$ cat src/rtl/mem_stage_ctrl.sv
// MEM-stage load/store sequencer: issues one data-memory access per EX/MEM instruction and stalls the pipeline until it completes.
// Optional define MEM_TIMEOUT_EN aborts an access after TIMEOUT_CYCLES BUSY cycles without dmem_ready.
module mem_stage_ctrl #(
    parameter int TIMEOUT_CYCLES = 16
) (
    input  logic        clk,
    input  logic        reset,
    input  logic        mem_read,
    input  logic        mem_write,
    input  logic [31:0] addr,
    input  logic [31:0] wdata,
    input  logic [2:0]  funct3,
    output logic        dmem_req,
    output logic        dmem_we,
    output logic [31:0] dmem_addr,
    output logic [3:0]  dmem_be,
    output logic [31:0] dmem_wdata,
    input  logic        dmem_ready,
    input  logic [31:0] dmem_rdata,
    output logic        stall,
    output logic [31:0] load_data,
    output logic        load_valid,
    output logic        access_err,
    output logic        timeout_err
);

    typedef enum logic [1:0] {IDLE, BUSY, DONE} state_t;

    state_t      state, state_next;
    logic        access_pending;
    logic        size_ok;
    logic        align_ok;
    logic        legal;
    logic [3:0]  be_calc;
    logic [31:0] wdata_calc;
    logic [1:0]  offset_q;
    logic [2:0]  funct3_q;
    logic        timed_out;
    logic [31:0] lane;
    logic [31:0] load_ext;

    // Decode access size into alignment, byte enables and lane-replicated store data.
    always_comb begin
        size_ok    = 1'b0;
        align_ok   = 1'b0;
        be_calc    = 4'b0000;
        wdata_calc = wdata;
        case (funct3)
            3'b000, 3'b100: begin
                size_ok    = 1'b1;
                align_ok   = 1'b1;
                be_calc    = 4'b0001 << addr[1:0];
                wdata_calc = {4{wdata[7:0]}};
            end
            3'b001, 3'b101: begin
                size_ok    = 1'b1;
                align_ok   = ~addr[0];
                be_calc    = 4'b0011 << {addr[1], 1'b0};
                wdata_calc = {2{wdata[15:0]}};
            end
            3'b010: begin
                size_ok    = 1'b1;
                align_ok   = (addr[1:0] == 2'b00);
                be_calc    = 4'b1111;
            end
            default: ;
        endcase
    end

    assign access_pending = mem_read | mem_write;
    assign legal = (mem_read ^ mem_write) && size_ok && align_ok && !(mem_write && funct3[2]);
    assign dmem_req = (state == BUSY);

`ifdef MEM_TIMEOUT_EN
    localparam int CNT_W = $clog2(TIMEOUT_CYCLES + 1);

    logic [CNT_W-1:0] busy_cnt;

    always_ff @(posedge clk or posedge reset) begin
        if (reset) begin
            busy_cnt <= '0;
        end else if (state != BUSY) begin
            busy_cnt <= '0;
        end else if (!dmem_ready) begin
            busy_cnt <= busy_cnt + 1'b1;
        end
    end

    assign timed_out = (state == BUSY) && !dmem_ready && (busy_cnt == CNT_W'(TIMEOUT_CYCLES - 1));

    always_ff @(posedge clk or posedge reset) begin
        if (reset) begin
            timeout_err <= 1'b0;
        end else begin
            timeout_err <= timed_out;
        end
    end
`else
    assign timed_out   = 1'b0;
    assign timeout_err = 1'b0;
`endif

    always_ff @(posedge clk or posedge reset) begin
        if (reset) begin
            state <= IDLE;
        end else begin
            state <= state_next;
        end
    end

    // Outputs are gated by reset so a held instruction cannot stall or flag an error while reset is asserted.
    always_comb begin
        state_next = state;
        stall      = 1'b0;
        access_err = 1'b0;
        case (state)
            IDLE: begin
                if (legal) begin
                    state_next = BUSY;
                    stall      = 1'b1;
                end else if (access_pending) begin
                    access_err = 1'b1;
                end
            end
            BUSY: begin
                stall = 1'b1;
                if (dmem_ready || timed_out) begin
                    state_next = DONE;
                end
            end
            DONE:    state_next = IDLE;
            default: state_next = IDLE;
        endcase
        if (reset) begin
            stall      = 1'b0;
            access_err = 1'b0;
        end
    end

    always_ff @(posedge clk or posedge reset) begin
        if (reset) begin
            dmem_we    <= 1'b0;
            dmem_addr  <= '0;
            dmem_be    <= 4'b0000;
            dmem_wdata <= '0;
            offset_q   <= 2'b00;
            funct3_q   <= 3'b000;
        end else if (state == IDLE && legal) begin
            dmem_we    <= mem_write;
            dmem_addr  <= {addr[31:2], 2'b00};
            dmem_be    <= be_calc;
            dmem_wdata <= wdata_calc;
            offset_q   <= addr[1:0];
            funct3_q   <= funct3;
        end
    end

    // Word loads are always aligned, so the shifted lane equals the full read word for them.
    always_comb begin
        lane = dmem_rdata >> {offset_q, 3'b000};
        case (funct3_q)
            3'b000:  load_ext = {{24{lane[7]}}, lane[7:0]};
            3'b001:  load_ext = {{16{lane[15]}}, lane[15:0]};
            3'b100:  load_ext = {24'b0, lane[7:0]};
            3'b101:  load_ext = {16'b0, lane[15:0]};
            default: load_ext = lane;
        endcase
    end

    always_ff @(posedge clk or posedge reset) begin
        if (reset) begin
            load_data  <= '0;
            load_valid <= 1'b0;
        end else begin
            load_valid <= 1'b0;
            if (state == BUSY && !dmem_we) begin
                if (dmem_ready) begin
                    load_data  <= load_ext;
                    load_valid <= 1'b1;
                end else if (timed_out) begin
                    load_data <= '0;
                end
            end
        end
    end

endmodule

$ cat config.mk
export PLATFORM = asap7
export DESIGN_NAME = mem_stage_ctrl
export DESIGN_NICKNAME = d
export VERILOG_FILES = /design/src/rtl/mem_stage_ctrl.sv
export SDC_FILE = /design/constraint.sdc
export NUM_CORES = 1
export LEC_CHECK = 0
export BUFFER_PORTS_ARGS = -buffer_cell BUFx4_ASAP7_75t_R
export CELL_PAD_IN_SITES_DETAIL_PLACEMENT = 2
export CELL_PAD_IN_SITES_GLOBAL_PLACEMENT = 2
export CORE_AREA = 3 3 15.4 24.7
export CORNER = TC
export DETAILED_ROUTE_END_ITERATION = 8
export DIE_AREA = 0 0 18.4 27.7
export PLACE_DENSITY_LB_ADDON = 0.1
export SLEW_MARGIN = 15
export SYNTH_ARGS = -nofsm -noshare
export SYNTH_HDL_FRONTEND = slang
export SYNTH_SLANG_ARGS = --single-unit
$ cat constraint.sdc
# times in ps, capacitances in fF
create_clock -name clk -period 540 [get_ports clk]
set_input_delay 0 -clock clk [delete_from_list [all_inputs] [get_ports clk]]
set_output_delay 0 -clock clk [all_outputs]
set_load 10 [all_outputs]
-- Word-level counts from Yosys, hierarchy flattened
Cells that the tools add are included.
- bitwise gates (word level): 3
- muxes and demuxes: 18
- equal/unequal tests: 10
- reductions and logical operators: 17
- shift-type cells: 3
- operator list (cell ; count):
    one-hot mux 32 bit (4 select lines) ; 1
    one-hot mux 32 bit (2 select lines) ; 1
    2-to-1 mux 32 bit ; 1
    >> shifter 32 x 5 -> 32 bit ; 1
    equality test 3 bit (second input constant) ; 4
    one-hot mux 4 bit (3 select lines) ; 1
    2-to-1 mux 1 bit ; 9
    equality test 3 x 1 -> 1 bit (second input constant) ; 2
    logical AND 1 bit ; 6
    zero test 3 bit ; 2
    OR reduction 5 bit ; 1
    zero test 2 bit ; 2
    2-to-1 mux 2 bit ; 2
    one-hot mux 2 bit (2 select lines) ; 1
    AND reduction 2 bit ; 2
    OR reduction 2 bit ; 2
    << shifter 1 x 2 -> 4 bit (first input constant) ; 1
    << shifter 2 x 2 -> 4 bit (first input constant) ; 1
    equality test 3 x 2 -> 1 bit (second input constant) ; 1
    one-hot mux 1 bit (3 select lines) ; 1
    equality test 2 x 1 -> 1 bit (second input constant) ; 1
    zero test 1 bit ; 2
    inequality test 2 x 1 -> 1 bit (second input constant) ; 1
    inequality test 2 bit (second input constant) ; 1
    4 further kinds ; 4
- input port bits: 104
- output and inout port bits: 106
- bits in registers: 107

-- Depth between registers and ports, before layout
Gate-level depths: netlist of run 1.
- word-level depth: 9
- depth in mapped cells: 8
- mapped depth without buffers: 5

-- Worst setup path after synthesis of run 1
Ideal clock, no wire load.
- path type: input port to output port
- start point: input port reset
- end point: output port access_err
- arrival time: 464.3 ps
- slack: 75.7 ps
- stages: 3
- data required time: 540.0 ps
- cell sequence: INVx1 > OA211x2 > AND3x1
- word-level cells in the longest chain between the ends: 1
- ends and longest elaborated chain (what ; RTL line ; text):
    from (decl) ; 7 ; input logic reset,
    2-to-1 mux 1 bit ; 134 ; if (reset) begin
    to (decl) ; 23 ; output logic access_err,
Every way passes these cells.

-- Final worst setup path of run 1
- start point: register offset_q[1]
- end point: register load_data[24]
- word-level cells in the longest chain between the ends: 3
- ends and longest elaborated chain (what ; RTL line ; text):
    from (decl) ; 36 ; logic [1:0] offset_q;
    from (signal assigned) ; 153 ; offset_q <= addr[1:0];
    >> shifter 32 x 5 -> 32 bit ; 160 ; lane = dmem_rdata >> {offset_q, 3'b000};
    one-hot mux 32 bit (4 select lines) ; 161 ; case (funct3_q)
    2-to-1 mux 32 bit ; 177 ; if (dmem_ready) begin
    to (signal assigned) ; 178 ; load_data <= load_ext;
    to (decl) ; 21 ; output logic [31:0] load_data,
Every way passes these cells. The select of a mux whose other input is x is not followed.
A chain may end at the register's enable or synchronous reset.

==> impl_metrics.yaml, run 1 <==
timing:
  setup_viol: 0
  slew_violations: 0
  maxSlewHeadroom: 0.346
  skew_ps: 3.59
  finalHoldViolCount: 0
  tns_ps: 0
  rsz0062_at_grt: "no"
  fmax_mhz: 2610
  setup_ws_ps: 157
  finalCritPeriodShare: 0.709
  fin_crit_ps: 383
  tightest_slew_ps: 209
  hold_ws_ps: 4.03
layout:
  antennaDiodeCount: 0
  fin_util: 0.471
  drive_above_1_share: 0.497
  final_nets: 1134
  area_growth_pct: 43.7
  final.fill_count: 1788
die:
  die_area_um2: 510
  ioPinCount: 210
  row_count: 79
  coreArea_um2: 264
  initial_core_util: 0.327
  die-height_um: 27.7
  die_w_um: 18.4
yosys:
  synth-compound-area-share: 0.259
  synthXorXnorAreaFrac: 0
  async_reset_ff_frac: 1.00
  synth_simple_gate_area_frac: 0.162
  synth_flop_cell: "DFFASRHQNx1"
  synth_comb_area_leader: "compound AO/OA/AOI/OAI gates"
  ys_seq_elements: 107
  ys_seq_area_frac: 0.470
  synth_area_um2: 86.4
  synth_fa_ha_area_frac: 0
  syn_avg_cell_area_um2: 0.137
  netlist_instances: 632
  ys_types: 31
  ys.warnings.count: 1
global_route:
  use_m3: 0.156
  grt_max_degree: 75
  grt_pass1_vias: 7373
  m2_usage: 0.127
  overflow: 0
  grt_pass1_wl_um: 4600
  grt_util_m4: 0.0547
  grt.busiest_layer: "M3"
  grt_usage: 0.0741
clock_network:
  path_clk_slew_ps: 20
  ctsHoldBuffers: 99
  clock_sinks: 107
  cts-resized-gates: 0
  cts_buffers: 9
  cts_tree: "built"
  clockRootBuffer: "BUFx8"
  cts.htree.levels: 3
  clock_path_buffers: 2
  post-cts-setup-buffers: 0
  clk_latency_ps: 58
drt:
  drt_iter0_drc: 92
  ant_nets: 0
  drc: 0
  via_per_inst: 6.08
  num_vias: 7236
  dr.pass1.iters: 4
  finalWirelength_um: 3210
  routedWlPerCell_um: 2.70
placed_design:
  io_buffer_count: 206
  gp_congestion: 0.546
  dp_hpwl_um: 2460
  pre_cts_slack_ps: 168
setup_path:
  ff2ff_setup_slack_ps: 157
  cp_cell_sequence: "INVx2, AOI21x1, OR4x1, AND4x2, AOI22x1"
  start_kind: "flop"
  critPathCaptureType: "flop"
  cp_max_fo: 21
  crit_type: "flop to flop"
  cp.required_ps: 574
  cpPeakStageDelay_ps: 119
  cp-startpoint: "offset_q[1]"
  r2r_start: "offset_q[1]"
  crit_family: "flip-flops"
  critical_path_buf_inv_count: 1
  cpMaxStageDelayCell: "DFFASRHQNx1"
  r2r_cells: 5
  r2r_end: "load_data[24]"
  cp.arrival_ps: 417
worst_hold_path:
  worstHoldPathCells: 4
  hold_end: "dmem_addr[2]"
  worstHoldStart: "addr[2]"
  hp-class: "input port to flop"
status:
  outcome: "complete, no violations"
pwr:
  p_leak_nw: 95.2
  p_total_mw: 1.34
  irDropWorstVdd_mv: 2.75
  powerDensity_nw_per_um2: 10800
flow_run:
  maxCapViolCount: 0
cell usage after synthesis (5+ instances only):
cell type / count / area [um^2]
OA21x2: 63 / 6.43
AND3x1: 8 / 0.700
AOI21x1: 36 / 4.20
AO21x1: 40 / 3.50
BUFx2: 25 / 1.82
AO22x1: 8 / 1.05
DFFASRHQNx1: 107 / 40.6
INVx1: 118 / 5.16
AOI22x1: 24 / 3.50
NAND2x1: 50 / 4.37
OR4x1: 6 / 0.612
AND2x2: 35 / 3.06
BUFx3: 12 / 1.05
BUFx6f: 5 / 0.729
OR3x1: 6 / 0.525
OR2x2: 46 / 4.02
OA211x2: 24 / 2.80
through the flow:
stage | area, um^2 | cells
floorplan | 91.1 | 740
global placement | 113 | 1065
detailed placement | 113 | 1065
CTS | 123 | 1178
global route | 124 | 1191
finish | 124 | 1191
layer usage:
metal / part of all wire / routed length (um)
M7: 0 / 0
M2: 0.32 / 1030
M3: 0.50 / 1600
M4: 0.14 / 439
M5: 0.044 / 141
M6: 0 / 0
worst reg2reg max path: stages, from the launching register on:
cell         delay (ps)
DFFASRHQNx1         119
INVx2                69
AOI21x1              37
OR4x1                47
AND4x2               49
AOI22x1              39
kinds of logic after synthesis:
group                  Yosys count
other                            2
AO/OA/AOI/OAI                  201
flip-flops                     107
AND/OR/NAND/NOR                157
buffers and inverters          165
report_power, final:
part | total, mW | internal (mW) | leakage [nW] | switching (mW)
clock | 0.152 | 0.0697 | 2.88 | 0.0825
combinational | 0.774 | 0.275 | 72.6 | 0.499
sequential | 0.411 | 0.352 | 19.7 | 0.0592
total | 1.34 | 0.696 | 95.2 | 0.641
area by class of cell:
type | count | area (um^2) | area share
clock buffers | 11 | 1.85 | 0.0149
well taps | 158 | 4.61 | 0.0371
clock inverters | 3 | 0.292 | 0.00235
repair buffers | 323 | 30.2 | 0.244
flip-flops and latches | 107 | 40.6 | 0.327
multi-input cells | 358 | 36.4 | 0.293
tie cells | 110 | 4.81 | 0.0388
inverters | 121 | 5.38 | 0.0433
worst max path at each step:
stage / to / slack (ps) / cells after the start
floorplan: access_err / 76 / 3
global placement: load_data[22] / 179 / 5
detailed placement: load_data[24] / 168 / 5
CTS: load_data[24] / 163 / 5
global route: load_data[17] / 149 / 4
finish: load_data[24] / 157 / 5
cells in the final DEF (no fill, tap or decap), types with 8 or more instances in the layout:
master / instances
AND2x2: 35
AND3x1: 8
AO21x1: 40
AO22x1: 8
AOI21x1: 36
AOI22x1: 24
BUFx2: 111
BUFx4: 206
BUFx8: 9
DFFASRHQNx1: 107
INVx1: 117
NAND2x1: 50
OA211x2: 24
OA21x2: 63
OR2x2: 46
TIEHIx1: 107
state kept, by name (all words and copies together), names as in the netlist:
name / flops
dmem_wdata: 32
dmem_addr: 30
funct3_q: 3
load_data: 32
offset_q: 2
dmem_we: 1
dmem_be: 4
load_valid: 1
state: 2
Power figures use the tool's default switching activity.
==> run 2: changes to the inputs <==
clock period = 390 ps   (was 540 ps; I/O delays follow)
==> run 2 against run 1 <==
Routed wire length shrank 1.5%. Register-to-register slack worse by 54 ps. Critical endpoint is now dmem_addr[2]. Sequential power increased by 36%. Die area stayed put. Final area up 0.77%.
==> impl_metrics.yaml, run 2 (synthesis results as in run 1) <==
status:
  outcome: "complete, no violations"
timing:
  setup_viol: 0
  skew_ps: 3.55
  rsz0062_at_grt: "no"
  slew_violations: 0
  fmax_mhz: 3490
  tns_ps: 0
  finalCritPeriodShare: 0.734
  fin_crit_ps: 286
  maxSlewHeadroom: 0.356
  tightest_slew_ps: 206
  hold_ws_ps: 2.56
  setup_ws_ps: 104
  finalHoldViolCount: 0
setup_path:
  cp.arrival_ps: 328
  crit_type: "flop to flop"
  start_kind: "flop"
  cp_max_fo: 30
  cp.required_ps: 431
  critPathCaptureType: "flop"
layout:
  layout_commonest_cell: "BUFx4"
  layout_common_cells: "206 x BUFx4, 117 x INVx1, 116 x BUFx2"
  final_nets: 1142
  area_growth_pct: 44.9
  drive_above_1_share: 0.501
  antennaDiodeCount: 0
  reg_top3: "dmem_wdata x32, load_data x32, dmem_addr x30"
placed_design:
  io_buffer_count: 206
  pre_cts_slack_ps: 112
  dp_hpwl_um: 2380
  gp_congestion: 0.552
flow_run:
  maxCapViolCount: 0
die:
  die-height_um: 27.7
  ioPinCount: 210
  die_w_um: 18.4
  initial_core_util: 0.327
  coreArea_um2: 264
  row_count: 79
  die_area_um2: 510
drt:
  via_per_inst: 6.02
  drc: 0
  routedWlPerCell_um: 2.63
  ant_nets: 0
  dr.pass1.iters: 4
  finalWirelength_um: 3160
  drt_iter0_drc: 147
  num_vias: 7231
pwr:
  p_switching_uw: 898
  p_seq_frac: 0.299
  p_leak_nw: 95.7
  p_int_uw: 975
  power.share.clock: 0.123
  power_frac_comb: 0.578
  swShare: 0.479
  irDropWorstVdd_mv: 3.81
  p_total_mw: 1.87
  powerDensity_nw_per_um2: 15000
global_route:
  grt_pass1_vias: 7528
  grt_pass1_wl_um: 4660
  grt_max_degree: 108
  grt_usage: 0.0742
  overflow: 0
clock_network:
  path_clk_slew_ps: 20
  cts_tree: "built"
  clock_path_buffers: 2
  cts.htree.levels: 3
  cts-resized-gates: 0
  post-cts-setup-buffers: 0
  clk_latency_ps: 58
  cts_buffers: 9
  clockRootBuffer: "BUFx8"
  clock_sinks: 107
worst_hold_path:
  hp-class: "input port to asynchronous set/reset pin"
run 2: final timing paths:
check                           endpoint  slack (ps)  cells past startpoint           from
min reg2reg                load_data[20]          57                      1  load_data[20]
min                              dmem_we           3                      4          reset
min in group clk            dmem_addr[5]           3                      4        addr[5]
max in group asynchronous  load_data[14]         322                      4          reset
max                         dmem_addr[2]         104                      5       state[0]
max reg2reg                 dmem_addr[2]         104                      5       state[0]
run 2: final cells by class:
cell class	count	area [um^2]
clock inverter	5	0.948
tie	110	4.81
timing repair buffer	331	30.4
sequential	107	40.6
clock buffer	11	1.95
multi-input combinational	358	36.4
fill	1828	139
inverter	121	5.38
tap	158	4.61
run 2: power groups by stage:
stage               logic [mW]  registers [mW]  clock network [mW]
global route              1.13           0.568               0.244
finish                    1.08           0.560               0.231
floorplan                0.778           0.556                   0
CTS                       1.10           0.560               0.235
global placement          1.07           0.566                   0
detailed placement        1.07           0.569                   0
run 2: per-stage QoR:
stage	utilization	area [um^2]	std cells
final	0.474	125	1201
after CTS	0.474	125	1200
after detailed placement	0.431	114	1069
after global placement	0.431	114	1069
after floorplan	-	91.1	740
after global routing	0.474	125	1201
run 2: critical path, stage by stage, from the launching register on:
cell and delay [ps]:
DFFASRHQNx1 79, NAND2x1 25, AO221x2 52, BUFx6f 39, OR2x2 34, OA21x2 21
run 2: per-layer routing:
metal  up-vias  track usage  routed length [um]
M4         106       0.0571                 442
M2        4048        0.126                1010
M3         350        0.154                1560
M5           2       0.0268                 157
M7           -            0                   0
M6           0            0                   0
M1        2725            -                   -
run 2: what timing repair did:
item                                    4_1_cts  5_1_grt
hold buffers                                115        1
endpoints found under the setup margin        0        0
hold endpoints to repair                     91        1
==> run 3: changes to the inputs <==
clock period = 280 ps   (was 390 ps; I/O delays follow)
==> run 3 against run 2 <==
Clock-buffer cell count down 1. Maximum frequency up 5.7%. Largest power group unchanged. Worst hold slack lost 0.52 ps. Critical path type unchanged. Critical endpoint is now load_data[20]. Sequential power increased by 39%.
==> impl_metrics.yaml, run 3 (synthesis results as in run 1) <==
layout:
  reg_top3: "dmem_wdata x32, load_data x32, dmem_addr x30"
  fin_area_um2: 127
  final_nets: 1153
  antennaDiodeCount: 0
  drive_above_1_share: 0.507
  layout_common_cells: "206 x BUFx4, 117 x INVx1, 115 x BUFx2"
  layout_commonest_cell: "BUFx4"
  area_growth_pct: 46.5
timing:
  fmax_mhz: 3690
  skew_ps: 3.39
  finalHoldViolCount: 0
  finalCritPeriodShare: 0.968
  slew_violations: 0
  setup_viol: 0
  fin_crit_ps: 271
  tns_ps: 0
  rsz0062_at_grt: "no"
  maxSlewHeadroom: 0.232
  tightest_slew_ps: 246
  hold_ws_ps: 2.04
drt:
  dr.pass1.iters: 4
  drt_iter0_drc: 136
  wl_m3_um: 1590
  drc: 0
  routedWlPerCell_um: 2.64
  num_vias: 7215
  wl_m2_um: 1020
  ant_nets: 0
  via_per_inst: 5.95
  wl_m4_um: 434
  finalWirelength_um: 3190
status:
  outcome: "complete, no violations"
setup_path:
  crit_family: "simple AND/OR/NAND/NOR gates"
  r2r_end: "load_data[20]"
  cp.arrival_ps: 309
  cp_cell_sequence: "BUFx3, NAND2x1, OR4x1, AND4x2, BUFx6f, AOI22x1"
  start_kind: "flop"
  r2r_cells: 6
  cp.required_ps: 318
  cp_max_fo: 17
  crit_type: "flop to flop"
  ff2ff_setup_slack_ps: 9
  r2r_start: "offset_q[1]"
  cpMaxStageDelayCell: "DFFASRHQNx1"
  cpPeakStageDelay_ps: 78
  critical_path_buf_inv_count: 2
  critPathCaptureType: "flop"
clock_network:
  clockRootBuffer: "BUFx8"
  cts.htree.levels: 3
  clock_path_buffers: 2
  clk_latency_ps: 58
  cts_buffers: 9
  cts-resized-gates: 0
  clock_sinks: 107
  path_clk_slew_ps: 21
  cts_tree: "built"
die:
  initial_core_util: 0.327
  coreArea_um2: 264
  die_w_um: 18.4
  row_count: 79
  ioPinCount: 210
  die-height_um: 27.7
  die_area_um2: 510
placed_design:
  io_buffer_count: 206
  gp_congestion: 0.542
  placed_area_um2: 115
  dp_hpwl_um: 2440
worst_hold_path:
  hp-class: "input port to asynchronous set/reset pin"
global_route:
  use_m3: 0.158
  grt_util_m4: 0.0561
  grt_pass1_vias: 7585
  grt_pass1_wl_um: 4660
  grt.busiest_layer: "M3"
  overflow: 0
  grt_usage: 0.0750
  m2_usage: 0.124
  grt_max_degree: 108
pwr:
  powerDensity_nw_per_um2: 20600
  p_leak_nw: 99.0
  irDropWorstVdd_mv: 4.99
flow_run:
  maxCapViolCount: 0
## run 3: cell count changes in the layout (fill, tap and decap cells not counted)
cell,change
BUFx3,+6
BUFx24,+1
BUFx10,-1
INVx3,+1
BUFx2,-1
BUFx6f,+6
BUFx8,-1
## run 3: layout make-up
cell class	count	area [um^2]
multi-input combinational	358	36.4
clock buffer	10	1.65
inverter	121	5.38
sequential	107	40.6
clock inverter	6	1.02
tap	158	4.61
timing repair buffer	342	32.1
fill	1826	137
tie	110	4.81
## run 3: repair_timing
action,4_1_cts,5_1_grt
hold endpoints to repair,89,1
setup endpoints to repair,0,20
hold buffers,113,1
setup buffers,0,2
## run 3: stage by stage
stage	cells	util	setup slack (ps)	total power, mW
after floorplan	740	-	3.97	1.86
after global placement	1080	0.437	10.4	2.29
after global routing	1212	0.480	1.71	2.69
final	1212	0.480	9.01	2.60
after detailed placement	1080	0.437	4.66	2.30
after CTS	1209	0.479	4.20	2.63
## run 3: tightest hold or removal path, stage by stage
cell    delay, ps
BUFx2          15
BUFx4          26
INVx3           8
BUFx6f         51
## run 3: power breakdown
| group | internal (mW) | switching, mW |
|---|---|---|
| Sequential | 0.679 | 0.101 |
| Clock | 0.127 | 0.171 |
| Combinational | 0.546 | 0.979 |
| Total | 1.35 | 1.25 |
## run 3: worst max path at each step
stage                startpoint             to  slack [ps]  depth (start not counted)
floorplan               dmem_we  load_data[10]           4                          6
global placement    offset_q[1]  load_data[21]          10                          5
detailed placement  offset_q[1]  load_data[24]           5                          5
CTS                 offset_q[1]  load_data[20]           4                          5
global route           state[1]   load_data[7]           2                          5
finish              offset_q[1]  load_data[20]           9                          6
## run 3: metal layers
metal / part of all wire / vias to the layer above
M7: 0 / -
M6: 0 / 0
M4: 0.14 / 97
M2: 0.32 / 4034
M3: 0.50 / 337
M1: - / 2747
M5: 0.048 / 0
